<file path="config.mk">
export PLATFORM = ihp-sg13g2
export DESIGN_NAME = lighting_ctrl_seq
export DESIGN_NICKNAME = d
export VERILOG_FILES = /design/src/rtl/lighting_ctrl_seq.sv
export SDC_FILE = /design/constraint.sdc
export NUM_CORES = 1
export LEC_CHECK = 0
export BUFFER_PORTS_ARGS = -buffer_cell sg13g2_buf_2
export CELL_PAD_IN_SITES_DETAIL_PLACEMENT = 1
export CELL_PAD_IN_SITES_GLOBAL_PLACEMENT = 1
export CORE_MARGIN = 20
export CORE_UTILIZATION = 40
export CTS_BUF_LIST = sg13g2_buf_8
export CTS_CLUSTER_SIZE = 5
export DETAILED_ROUTE_END_ITERATION = 16
export PLACE_DENSITY = 0.83
export SLEW_MARGIN = 10
export SYNTH_ARGS = -nofsm -noshare
export SYNTH_HDL_FRONTEND = slang
export SYNTH_SLANG_ARGS = --single-unit
</file>
<file path="constraint.sdc">
create_clock -name clk -period 5.85 [get_ports clk]
set_clock_uncertainty 0.15 [all_clocks]
set_input_delay 1.17 -clock clk [delete_from_list [all_inputs] [get_ports clk]]
set_output_delay 1.17 -clock clk [all_outputs]
set_load 0.01 [all_outputs]
</file>
<file path="src/rtl/lighting_ctrl_seq.sv">
// ---------------------------------------------------------------------------
// lighting_ctrl_seq
//
// Clocked lighting/shade controller. A one-hot time code, a room length and a
// user light level are registered, decoded into a target lamp count and a
// target shade position, and the outputs ramp toward those targets by one
// unit every STEP_CYCLES clocks so that neither lamps nor shade jump.
//
// Ports
//   clk         in   1           rising-edge clock
//   rst_n       in   1           synchronous reset, active-low
//   tcode       in   4           0001 morning, 0010 noon, 0100 evening,
//                                1000 night, 0000 off; anything else invalid
//   ulight      in   LVL_W       user-requested shade level
//   lenght      in   LEN_W       room length (required lamp count)
//   wshade      out  LVL_W       current shade position (0 open, all-ones closed)
//   lightnum    out  CNT_W       number of lamps currently on
//   lightstate  out  MAX_LIGHTS  thermometer lamp enables, bit i = (i < lightnum)
//   busy        out  1           lightnum or wshade differs from its target
//   err         out  1           invalid tcode was registered on the previous edge
// ---------------------------------------------------------------------------
module lighting_ctrl_seq #(
  parameter int MAX_LIGHTS  = 16,
  parameter int LEN_W       = 4,
  parameter int LVL_W       = 4,
  parameter int STEP_CYCLES = 4,
  localparam int CNT_W      = $clog2(MAX_LIGHTS + 1)
) (
  input  logic                  clk,
  input  logic                  rst_n,
  input  logic [3:0]            tcode,
  input  logic [LVL_W-1:0]      ulight,
  input  logic [LEN_W-1:0]      lenght,
  output logic [LVL_W-1:0]      wshade,
  output logic [CNT_W-1:0]      lightnum,
  output logic [MAX_LIGHTS-1:0] lightstate,
  output logic                  busy,
  output logic                  err
);

  // Prescaler needs at least one bit even when every busy clock is a step.
  localparam int PW = (STEP_CYCLES > 1) ? $clog2(STEP_CYCLES) : 1;
  localparam logic [PW-1:0] PRESC_MAX = PW'(STEP_CYCLES - 1);

  // Wide enough to hold both the raw length and MAX_LIGHTS plus a carry.
  localparam int WW = ((LEN_W > CNT_W) ? LEN_W : CNT_W) + 1;
  localparam logic [WW-1:0] MAX_W = WW'(MAX_LIGHTS);

  localparam logic [LVL_W-1:0] SHADE_CLOSED = {LVL_W{1'b1}};

  typedef enum logic [2:0] {
    MODE_OFF     = 3'd0,
    MODE_MORNING = 3'd1,
    MODE_NOON    = 3'd2,
    MODE_EVENING = 3'd3,
    MODE_NIGHT   = 3'd4
  } mode_t;

  // Thermometer code: the lowest n bits set.
  function automatic logic [MAX_LIGHTS-1:0] therm(input logic [CNT_W-1:0] n);
    logic [MAX_LIGHTS-1:0] t;
    t = '0;
    for (int i = 0; i < MAX_LIGHTS; i++) begin
      t[i] = (i < int'(n));
    end
    return t;
  endfunction

  // Registered state
  logic [3:0]            tcode_q,      tcode_d;
  logic [LVL_W-1:0]      ulight_q,     ulight_d;
  logic [LEN_W-1:0]      lenght_q,     lenght_d;
  mode_t                 mode_q,       mode_d;
  logic                  err_q,        err_d;
  logic [PW-1:0]         presc_q,      presc_d;
  logic [CNT_W-1:0]      lightnum_q,   lightnum_d;
  logic [LVL_W-1:0]      wshade_q,     wshade_d;
  logic [MAX_LIGHTS-1:0] lightstate_q, lightstate_d;

  // Combinational decode
  logic                  tcode_valid_s;
  mode_t                 mode_eff_s;
  logic [WW-1:0]         len_w_s;
  logic [WW-1:0]         lclamp_w_s;
  logic [WW-1:0]         half_w_s;
  logic [CNT_W-1:0]      lights_tgt_s;
  logic [LVL_W-1:0]      shade_tgt_s;
  logic                  busy_s;
  logic                  step_tick_s;

  // Decode the registered time code. An invalid code keeps the previous mode,
  // so the targets do not move while the code is bad.
  always_comb begin
    tcode_valid_s = 1'b1;
    mode_eff_s    = mode_q;
    case (tcode_q)
      4'b0000: mode_eff_s = MODE_OFF;
      4'b0001: mode_eff_s = MODE_MORNING;
      4'b0010: mode_eff_s = MODE_NOON;
      4'b0100: mode_eff_s = MODE_EVENING;
      4'b1000: mode_eff_s = MODE_NIGHT;
      default: begin
        tcode_valid_s = 1'b0;
        mode_eff_s    = mode_q;
      end
    endcase
  end

  // Clamp the room length to the number of lamps actually wired.
  always_comb begin
    len_w_s = WW'(lenght_q);
    if (len_w_s > MAX_W) begin
      lclamp_w_s = MAX_W;
    end else begin
      lclamp_w_s = len_w_s;
    end
    // Evening uses half the lamps, rounded up.
    half_w_s = (lclamp_w_s + WW'(1)) >> 1;
  end

  // Per-mode targets for lamp count and shade position.
  always_comb begin
    lights_tgt_s = '0;
    shade_tgt_s  = '0;
    case (mode_eff_s)
      MODE_OFF: begin
        lights_tgt_s = '0;
        shade_tgt_s  = '0;
      end
      MODE_MORNING: begin
        lights_tgt_s = '0;
        shade_tgt_s  = ulight_q;
      end
      MODE_NOON: begin
        lights_tgt_s = '0;
        shade_tgt_s  = ulight_q >> 1;
      end
      MODE_EVENING: begin
        lights_tgt_s = CNT_W'(half_w_s);
        shade_tgt_s  = SHADE_CLOSED;
      end
      MODE_NIGHT: begin
        lights_tgt_s = CNT_W'(lclamp_w_s);
        shade_tgt_s  = SHADE_CLOSED;
      end
      default: begin
        lights_tgt_s = '0;
        shade_tgt_s  = '0;
      end
    endcase
  end

  // Ramp status and step tick. The tick is the prescaler wrap, and since the
  // prescaler only runs while busy, the first step lands STEP_CYCLES clocks
  // after busy rises.
  always_comb begin
    busy_s      = (lightnum_q != lights_tgt_s) | (wshade_q != shade_tgt_s);
    step_tick_s = busy_s & (presc_q == PRESC_MAX);
  end

  // Next-state logic for inputs, mode, error flag, prescaler and ramp outputs.
  always_comb begin
    tcode_d      = tcode;
    ulight_d     = ulight;
    lenght_d     = lenght;
    mode_d       = mode_eff_s;
    err_d        = ~tcode_valid_s;
    presc_d      = presc_q;
    lightnum_d   = lightnum_q;
    wshade_d     = wshade_q;

    // Prescaler is not cleared on retarget, only when the ramp is complete.
    if (!busy_s) begin
      presc_d = '0;
    end else if (presc_q == PRESC_MAX) begin
      presc_d = '0;
    end else begin
      presc_d = presc_q + PW'(1);
    end

    // Lamps and shade each move one unit toward their own target; equality
    // holds them, so they can never overshoot or wrap.
    if (step_tick_s) begin
      if (lightnum_q < lights_tgt_s) begin
        lightnum_d = lightnum_q + CNT_W'(1);
      end else if (lightnum_q > lights_tgt_s) begin
        lightnum_d = lightnum_q - CNT_W'(1);
      end else begin
        lightnum_d = lightnum_q;
      end

      if (wshade_q < shade_tgt_s) begin
        wshade_d = wshade_q + LVL_W'(1);
      end else if (wshade_q > shade_tgt_s) begin
        wshade_d = wshade_q - LVL_W'(1);
      end else begin
        wshade_d = wshade_q;
      end
    end else begin
      lightnum_d = lightnum_q;
      wshade_d   = wshade_q;
    end

    // Lamp enables are derived from the next count so they always match it.
    lightstate_d = therm(lightnum_d);
  end

  // State register with synchronous active-low reset.
  always_ff @(posedge clk) begin
    if (!rst_n) begin
      tcode_q      <= 4'b0000;
      ulight_q     <= '0;
      lenght_q     <= '0;
      mode_q       <= MODE_OFF;
      err_q        <= 1'b0;
      presc_q      <= '0;
      lightnum_q   <= '0;
      wshade_q     <= '0;
      lightstate_q <= '0;
    end else begin
      tcode_q      <= tcode_d;
      ulight_q     <= ulight_d;
      lenght_q     <= lenght_d;
      mode_q       <= mode_d;
      err_q        <= err_d;
      presc_q      <= presc_d;
      lightnum_q   <= lightnum_d;
      wshade_q     <= wshade_d;
      lightstate_q <= lightstate_d;
    end
  end

  assign wshade     = wshade_q;
  assign lightnum   = lightnum_q;
  assign lightstate = lightstate_q;
  assign busy       = busy_s;
  assign err        = err_q;

endmodule

</file>
==> metrics.md, run 1 <==
| Metric | Value |
|---|---|
| Number of remaining DRC errors | `0` |
| Global-route wire length before repair | `between 15000 and 20000 um` |
| Post-detail-place hpwl | `between 7000 and 8000 um` |
| Status | `finished clean` |
| Fin. max-slew vios | `0` |
| Initial antenna violation count | `0` |
| GP Congestion | `approximately 0.48` |
| Clock latency on the worst-skew pair | `180 ps` |
| Postcts setup bufs | `0` |
| Mean Syn Cell Area | `15.51 um^2` |
| Yosys warning total | `1` |
| ANT nets after route | `0` |
| Dominant cell type by area after synthesis | `dfrbpq_1` |
| Top post-synthesis cells by area | `dfrbpq_1 46%, and2_1 4.3%, nand2_1 3.9%` |
| Worst setup EP type | `primary output` |
| Pins over their fanout limit | `0` |
| CTS resizes | `0` |
| Pwr/cell area | `between 100 and 150 mW/mm^2` |
| TritonCTS buffer count | `9` |
| Die X | `between 100 and 150 um` |
| P_sw | `124.5 uW` |
| H-tree depth | `3` |
| Top-area cell type share of the netlist area | `45.91%` |
| Initial Utilization | `about two fifths` |
| Hold endpoint | `presc_q[0]` |
| Power share of the sequential group | `between 60% and 70%` |
| # diodes | `0` |
| Mapped Cells | `289` |
| Design Power | `~670 uW` |
| Synthesized area | `~0.0045 mm^2` |
| Root Buffer | `buf_8` |
| Drt wl/cell | `approximately 24 um` |
| Top-count cell post-synth | `dfrbpq_1` |
| Yosys cell types | `30` |
| Core footprint | `between 0.01 and 0.015 mm^2` |
| R2R Setup Slk | `around 3000 ps` |
| Prevailing post-synth register cell | `dfrbpq_1` |
| HP Class | `flop to flop` |
| Top cells by instance count after synthesis | `42 x dfrbpq_1, 26 x inv_1, 24 x nand2_1, 21 x and2_1, 21 x nor2_1` |
| Register area share after synthesis | `45.91%` |
| CP max FO | `8` |
| Sw Share | `between 10% and 20%` |
| CP startpoint kind | `flop` |
| Final hold violations | `0` |
| RSZ-0062 raised after global routing | `false` |
| GR Util All Layers | `around 6.2%` |
| FF-to-FF End | `lightstate[1]` |
| Setup TNS | `0 ps` |
| Cells on worst reg2reg path | `12` |
| Setup WS pre-CTS | `roughly 2500 ps` |
| Synth Register Bits | `42` |
| TritonCTS clock tree | `done` |
| Layout Nets | `396` |
| Final setup fails | `0` |
| Die ar. | `~0.021 mm^2` |
| Max Clk Rate | `284.3 MHz` |
| Largest net degree at the start of global routing | `9` |
| Hold Startpoint | `presc_q[0]` |
| Synth-to-Final Area Change | `20.00%` |
| Routed via count | `approximately 2200` |
| Worst path required time | `approximately 4500 ps` |
| CTS sink count | `between 40 and 50` |
| Peak VDD IR | `approximately 2.5 mV` |
| Die H | `145.9 um` |
| FF-to-FF Start | `tcode_q[2]` |
| Min Tclk post-route | `around 3500 ps` |
| Final period utilization | `between 60% and 70%` |
| Fraction of layout cells with a size suffix above 1 | `14.25%` |
| Hold buffer count at CTS | `0` |
| Drt pass-1 iters | `4` |
| Combinational power share | `around 10%` |
| Reg clk slew, reported paths | `~30 ps` |
| IO Pins | `a little over 40` |
| Vias in the first global route | `2438` |
| Leak | `approximately 320 nW` |
| Relative slew slack | `between 80 and 90%` |
| I/O Buffers | `40` |
| Grt ovf | `0` |
| Pint | `544.4 uW` |
| Vias per inst | `5.780` |
| Drt total wl | `around 9000 um` |
| Hold path depth | `1` |
| Tap Count | `0` |
| Crit path arrival time | `2200 ps` |
| Initial DRC Count | `a little over 100` |
| Slew of the pin with the lowest slew margin | `a little over 300 ps` |
| Max-Cap Viols | `0` |
| Setup ws final | `roughly 2300 ps` |
| # rows | `27` |
| Worst Path Class, Setup | `flop to primary output` |
| Clk pwr share | `~29%` |
| Clock Path Buffers | `2` |
==> worst max-delay path by stage <==
stage               start  endpoint  slack, ps  cells past startpoint
6_report       tcode_q[2]      busy       2330                      9
5_1_grt        tcode_q[2]      busy       2110                      9
4_1_cts        tcode_q[2]      busy       2320                      9
3_5_place_dp   tcode_q[2]      busy       2520                      9
3_3_place_gp   tcode_q[2]      busy       2650                      9
2_1_floorplan  tcode_q[3]      busy       2900                      8
==> cell usage in the layout (no fill, tap or decap), types with 3 or more instances in the layout <==
cell type and n:
nor2_1 21, nand2_1 24, and2_1 21, a21oi_2 4
o21ai_1 17, tiehi 42, nand2b_1 6, nor4_1 3
or2_1 5, inv_1 32, nand4_1 4, mux2_1 6
or4_1 3, a21oi_1 18, buf_8 9, nand3_1 10
dfrbpq_1 42, buf_1 9, and4_1 4, xnor2_1 10
a21o_1 12, a221oi_1 10, and3_1 4, nor3_1 11
buf_2 40, a22oi_1 9, or3_1 5
==> kinds of logic (layout without fill, tap and decap cells) <==
group,count (synthesis),in the layout,synth area share [%]
AND/OR/NAND/NOR,125,125,25.79
AO/OA/AOI/OAI,70,70,17.20
flip-flops,42,42,45.91
buffers and inverters,34,90,4.818
XOR/XNOR,10,10,3.239
multiplexers,7,7,2.875
other,1,42,0.1620
==> power by group through the flow <==
stage,Combinational [mW],Sequential [mW],Clock [mW]
finish,0.0672,0.407,0.195
global placement,0.0644,0.409,0
global route,0.0752,0.407,0.213
floorplan,0.0494,0.408,0
CTS,0.0670,0.406,0.201
detailed placement,0.0665,0.410,0
==> state kept, by name (all words and copies together), names as in the netlist <==
| name | cells |
|---|---|
| ulight_q | 4 |
| wshade | 4 |
| tcode_q | 4 |
| lightnum | 5 |
| presc_q | 2 |
| err | 1 |
| lenght_q | 4 |
| lightstate | 15 |
| mode_q | 3 |
==> per-layer routing <==
layer   wire [um]  global-route usage (%)
Metal5          0                       0
Metal4        133                       0
Metal3       3950                   9.574
Metal2       5170                   15.99
==> area by class of cell <==
class	count	area (um^2)
Fill cell	777	5400
Multi-Input combinational cell	212	2201
Sequential cell	42	2058
Timing Repair Buffer	49	428.2
Tie cell	42	304.8
Clock buffer	9	212.3
Inverter	26	141.5
Clock inverter	6	32.66
==> worst max-delay path, stage by stage, from the launching register on <==
cell and delay [ps]:
dfrbpq_1 250, a21oi_2 150, a21oi_2 150, nor4_2 280
nand4_1 340, a21o_1 170, a221oi_1 280, and4_1 260
inv_1 60, buf_2 90
==> metrics by stage <==
stage          utilization, %  instance area (um^2)  instances  hold WS (ps)
4_1_cts                 49.90                  5378        386         147.6
3_3_place_gp            47.63                  5133        371         136.2
5_1_grt                 49.90                  5378        386         160.4
6_report                49.90                  5378        386         148.5
3_5_place_dp            47.63                  5133        371         141.0
2_1_floorplan               -                  4779        330         116.2
No activity file was read; power rests on OpenSTA's default activity.
==> inputs of run 2 (changes only) <==
Settings changed: PLACE_DENSITY 0.83 to 0.86.
Clock period 5.85 ns to 2.8 ns, I/O delays scaled along.
==> metrics.md, run 2 (synthesized netlist as in run 1, its figures left out) <==
| Metric | Value |
|---|---|
| Status | `finished clean` |
| Reg clk slew, reported paths | `roughly 30 ps` |
| Grt ovf | `0` |
| # rows | `27` |
| Cells on worst reg2reg path | `14` |
| Root Buffer | `buf_8` |
| Metal4 wire len | `~340 um` |
| CP max FO | `8` |
| Core footprint | `between 0.01 and 0.015 mm^2` |
| Metal3 WL | `between 4000 and 5000 um` |
| Tap Count | `0` |
| FF-to-FF Start | `tcode_q[1]` |
| Max reg flops | `15` |
| Drt wl/cell | `24.48 um` |
| Most frequent cells in the layout | `42 x tiehi, 42 x buf_2, 41 x dfrbpq_1` |
| Max-Cap Viols | `0` |
| IO Pins | `41` |
| # diodes | `0` |
| CP startpoint kind | `flop` |
| Slew of the pin with the lowest slew margin | `about 270 ps` |
| Clock Path Buffers | `2` |
| Synth-to-Final Area Change | `22.71%` |
| Pins over their fanout limit | `0` |
| Clock latency on the worst-skew pair | `170 ps` |
| Initial DRC Count | `164` |
| I/O Buffers | `40` |
| Crit path arrival time | `around 2000 ps` |
| Slowest Stage Delay on Critical Path | `260 ps` |
| Final setup fails | `0` |
| Pwr/cell area | `around 260 mW/mm^2` |
| Drt pass-1 iters | `4` |
| Largest net degree at the start of global routing | `9` |
| Hold path depth | `1` |
| Final hold violations | `0` |
| Relative slew slack | `about nine tenths` |
| Vias in the first global route | `2412` |
| Final period utilization | `between 90% and 100%` |
| CTS sink count | `42` |
| Drt total wl | `roughly 10000 um` |
| GR Util All Layers | `between 6 and 7%` |
| Design area | `approximately 0.0055 mm^2` |
| Area of the multi-input gates | `between 0.002 and 0.0025 mm^2` |
| Global-route wire length before repair | `about 15000 um` |
| Die X | `approximately 150 um` |
| Peak VDD IR | `roughly 2.9 mV` |
| CP max stage cell | `dfrbpq_1` |
| Placed cell areas | `0.005140 mm^2` |
| Final Core Density | `between 50% and 60%` |
| Vias per inst | `roughly 5.9` |
| Leak | `around 310 nW` |
| Max Clk Rate | `approximately 370 MHz` |
| Fin. max-slew vios | `0` |
| Filler cell count | `778` |
| Metal2 WL | `just over 5000 um` |
| TritonCTS buffer count | `9` |
| ANT nets after route | `0` |
| H-tree depth | `3` |
| Initial antenna violation count | `0` |
| Worst path required time | `roughly 2100 ps` |
| Die ar. | `0.02127 mm^2` |
| FF-to-FF End | `lightstate[2]` |
| Hold endpoint | `presc_q[0]` |
| Hold buffer count at CTS | `0` |
| Min Tclk post-route | `around 2700 ps` |
| HP Class | `flop to flop` |
| Hold Startpoint | `presc_q[0]` |
| Initial Utilization | `just over 40%` |
| Sequential Area | `between 0.002 and 0.0025 mm^2` |
| Fraction of layout cells with a size suffix above 1 | `between 10% and 20%` |
| TritonCTS clock tree | `done` |
| Post-detail-place hpwl | `between 7000 and 8000 um` |
| CP Cell Sequence | `a21o_1 > nand2b_1 > a22oi_1 > buf_2 > a22oi_1 > buf_1 > nand3_1 > a221oi_1 > and4_1 > inv_1 > buf_2` |
| Layout Nets | `~400` |
| Worst setup EP type | `primary output` |
| Die H | `roughly 150 um` |
| GP Congestion | `0.4878` |
| Worst Path Class, Setup | `flop to primary output` |
| R2R Setup Slk | `160 ps` |
| Number of remaining DRC errors | `0` |
| Routed via count | `between 2000 and 2500` |
| Setup TNS | `0 ps` |
## run 2: cell types whose count changed in the layout (fill, tap and decap cells not counted), moves of 2 or more
cell / previous run / this run
buf_1: 9 / 20
buf_2: 40 / 42
nor2_1: 21 / 19
nor2_2: 0 / 2
## run 2: worst max path at each step
| stage | startpoint | end | slack [ps] | cells after the start |
|---|---|---|---|---|
| after CTS | tcode_q[2] | busy | 10 | 9 |
| final | tcode_q[3] | busy | 120 | 11 |
| after floorplan | tcode_q[3] | lightstate[10] | 440 | 11 |
| after detailed placement | tcode_q[3] | lightstate[2] | 40 | 12 |
| after global routing | tcode_q[3] | busy | -30 | 11 |
| after global placement | tcode_q[3] | lightstate[2] | 210 | 12 |
## run 2: through the flow
step	total power, mW	cells	worst slack, ps	hold WS [ps]
after floorplan	0.9563	330	437.4	116.2
after global placement	0.9913	372	205.3	130.9
after detailed placement	0.9966	372	42.39	139.6
after CTS	1.416	389	10.20	148.1
after global routing	1.466	399	-32.06	150.4
final	1.414	399	120.8	148.6
## run 2: final cells by class
cell class / instances / area share, %
Multi-Input combinational cell: 212 / 40.42
Inverter: 26 / 2.573
Clock buffer: 9 / 3.860
Clock inverter: 6 / 0.5939
Sequential cell: 42 / 37.45
Timing Repair Buffer: 62 / 9.568
Tie cell: 42 / 5.543
## run 2: report_power, final
part           switching (mW)  total [mW]  internal (mW)
Sequential             0.0135       0.850          0.836
Clock                   0.170       0.413          0.243
Combinational          0.0872       0.152         0.0644
Total                   0.270        1.41           1.14
## run 2: worst max-delay path, delay by kind of cell (launching register included)
kind / cells / cell delay (ps)
AO/OA/AOI/OAI: 4 / 680
AND/OR/NAND/NOR: 3 / 430
buffers and inverters: 4 / 430
flip-flops: 1 / 260
## run 2: per-layer routing
metal   track usage [%]  part of all wire [%]  vias up
Metal2            16.27                    53     1063
Metal4          0.02164                   3.5        0
Metal5                0                     0        -
Metal3            9.509                    43       70
Metal1                -                     -     1221
## run 2: what timing repair did
action	CTS	global route
setup buffers	2	10
pin swaps	2	3
endpoints found under the setup margin	2	13
gates resized for setup	0	5
==> inputs of run 3 (changes only) <==
Settings changed: CORE_ASPECT_RATIO set to 0.6.
==> metrics.md, run 3 (synthesized netlist as in run 1, its figures left out) <==
| Metric | Value |
|---|---|
| Vias in the first global route | `2477` |
| Commonest non-fill, non-tap cell in the layout | `tiehi` |
| ANT nets after route | `0` |
| CTS sink count | `42` |
| IO Pins | `41` |
| Metal3 WL | `5081 um` |
| Drt total wl | `a little over 10000 um` |
| Setup TNS | `0 ps` |
| Tap Count | `0` |
| I/O Buffers | `40` |
| Routed via count | `2333` |
| Placed cell areas | `~0.0051 mm^2` |
| Reg clk slew, reported paths | `approximately 30 ps` |
| Layout Nets | `around 400` |
| WHS | `roughly 140 ps` |
| Die H | `122.0 um` |
| Die X | `about 180 um` |
| Worst path required time | `roughly 2700 ps` |
| Pint | `roughly 1.1 mW` |
| Largest net degree at the start of global routing | `9` |
| Root Buffer | `buf_8` |
| Max-Cap Viols | `0` |
| Combinational power share | `between 10% and 20%` |
| Leak | `about 280 nW` |
| Vias per inst | `a little under 6` |
| Most frequent cells in the layout | `42 x tiehi, 41 x buf_2, 40 x dfrbpq_1` |
| Cells on worst reg2reg path | `13` |
| HP Class | `flop to flop` |
| P_sw | `between 200 and 300 uW` |
| R2R Setup Slk | `80 ps` |
| Global-route wire length before repair | `15800 um` |
| Slew of the pin with the lowest slew margin | `~270 ps` |
| Peak VDD IR | `2.345 mV` |
| Drt wl/cell | `between 20 and 30 um` |
| Max reg flops | `15` |
| Initial Utilization | `43.49%` |
| Min Tclk post-route | `between 2000 and 3000 ps` |
| Final period utilization | `97.31%` |
| # rows | `20` |
| Crit path arrival time | `2620 ps` |
| Worst setup EP type | `flop` |
| Worst Path Class, Setup | `flop to flop` |
| Clock Path Buffers | `2` |
| Core footprint | `0.01031 mm^2` |
| Final Core Density | `between 50% and 60%` |
| Hold path depth | `1` |
| Metal4 wire len | `approximately 230 um` |
| Clk pwr share | `between 20% and 30%` |
| Setup WS pre-CTS | `59.56 ps` |
| Number of remaining DRC errors | `0` |
| Synth-to-Final Area Change | `22.79%` |
| Drt pass-1 iters | `4` |
| Hold endpoint | `presc_q[0]` |
| Setup ws final | `75.44 ps` |
| Initial DRC Count | `about 140` |
| CP startpoint kind | `flop` |
| Grt ovf | `0` |
| Filler cell count | `739` |
| Pwr/cell area | `around 250 mW/mm^2` |
| Post-detail-place hpwl | `around 8100 um` |
| CP max FO | `7` |
| Initial antenna violation count | `0` |
| GP Congestion | `just over 0.5` |
| Power share of the sequential group | `between 60% and 70%` |
| Final setup fails | `0` |
| # diodes | `0` |
| Fin. max-slew vios | `0` |
| Hold Startpoint | `presc_q[0]` |
| Final hold violations | `0` |
| Pins over their fanout limit | `0` |
| FF-to-FF Start | `tcode_q[1]` |
| Design area | `about 0.0055 mm^2` |
| Status | `finished clean` |
| Top Metal Used | `Metal5` |
| Sw Share | `around 19%` |
| FF-to-FF End | `lightstate[1]` |
| Fraction of layout cells with a size suffix above 1 | `around 15%` |
| GR Util All Layers | `between 6 and 7%` |
| Metal2 WL | `4969 um` |
| Die ar. | `around 0.022 mm^2` |
| H-tree depth | `3` |
| Max Clk Rate | `367.0 MHz` |
| Clock latency on the worst-skew pair | `between 150 and 200 ps` |
| Relative slew slack | `about nine tenths` |
| TritonCTS buffer count | `9` |
| TritonCTS clock tree | `done` |
## run 3: worst max-delay path by stage
stage	to	cells past startpoint	start	slack [ps]
CTS	busy	9	tcode_q[2]	30
floorplan	lightstate[10]	11	tcode_q[3]	440
detailed placement	lightstate[1]	13	tcode_q[2]	60
finish	lightstate[1]	13	tcode_q[1]	80
global placement	lightstate[1]	13	tcode_q[3]	190
global route	lightstate[1]	13	tcode_q[1]	-50
## run 3: critical path: stages (launching register included)
cell	delay, ps
dfrbpq_1	230
a21o_1	150
nor2_1	220
nor4_2	130
buf_1	100
a22oi_1	220
mux2_1	250
or4_1	220
a221oi_1	170
nor4_1	100
xnor2_1	190
a21oi_2	160
buf_1	200
nand3b_1	110
## run 3: what timing repair did
| action | in CTS | in global routing |
|---|---|---|
| setup endpoints to repair | 1 | 14 |
| setup buffers | 1 | 12 |
| gates cloned | 0 | 0 |
| resized for setup | 0 | 3 |
| hold buffers | 0 | 0 |
| pin swaps | 1 | 5 |
## run 3: routing by layer
metal | vias to the layer above | global-route usage [%]
Metal5 | - | 0
Metal3 | 47 | 11.97
Metal4 | 8 | 0
Metal2 | 1049 | 14.73
Metal1 | 1229 | -
## run 3: power groups by stage
| stage | registers (mW) | clock network, mW | logic [mW] |
|---|---|---|---|
| after floorplan | 0.853 | 0 | 0.103 |
| after global placement | 0.856 | 0 | 0.139 |
| after detailed placement | 0.856 | 0 | 0.143 |
| after CTS | 0.849 | 0.411 | 0.144 |
| after global routing | 0.851 | 0.438 | 0.171 |
| final | 0.850 | 0.398 | 0.154 |
## run 3: layout make-up
| cell class | instances | area [um^2] | area share, % |
|---|---|---|---|
| tie | 42 | 304.8 | 5.539 |
| timing repair buffer | 64 | 538.9 | 9.792 |
| clock inverter | 6 | 32.66 | 0.5935 |
| sequential | 42 | 2061 | 37.45 |
| multi-input combinational | 212 | 2212 | 40.19 |
| inverter | 26 | 141.5 | 2.572 |
| clock buffer | 9 | 212.3 | 3.858 |
## run 3: stage by stage
step,power (mW),cells
final,1.402,401
after global routing,1.460,401
after CTS,1.404,389
after detailed placement,0.9997,373
after global placement,0.9947,373
after floorplan,0.9563,330
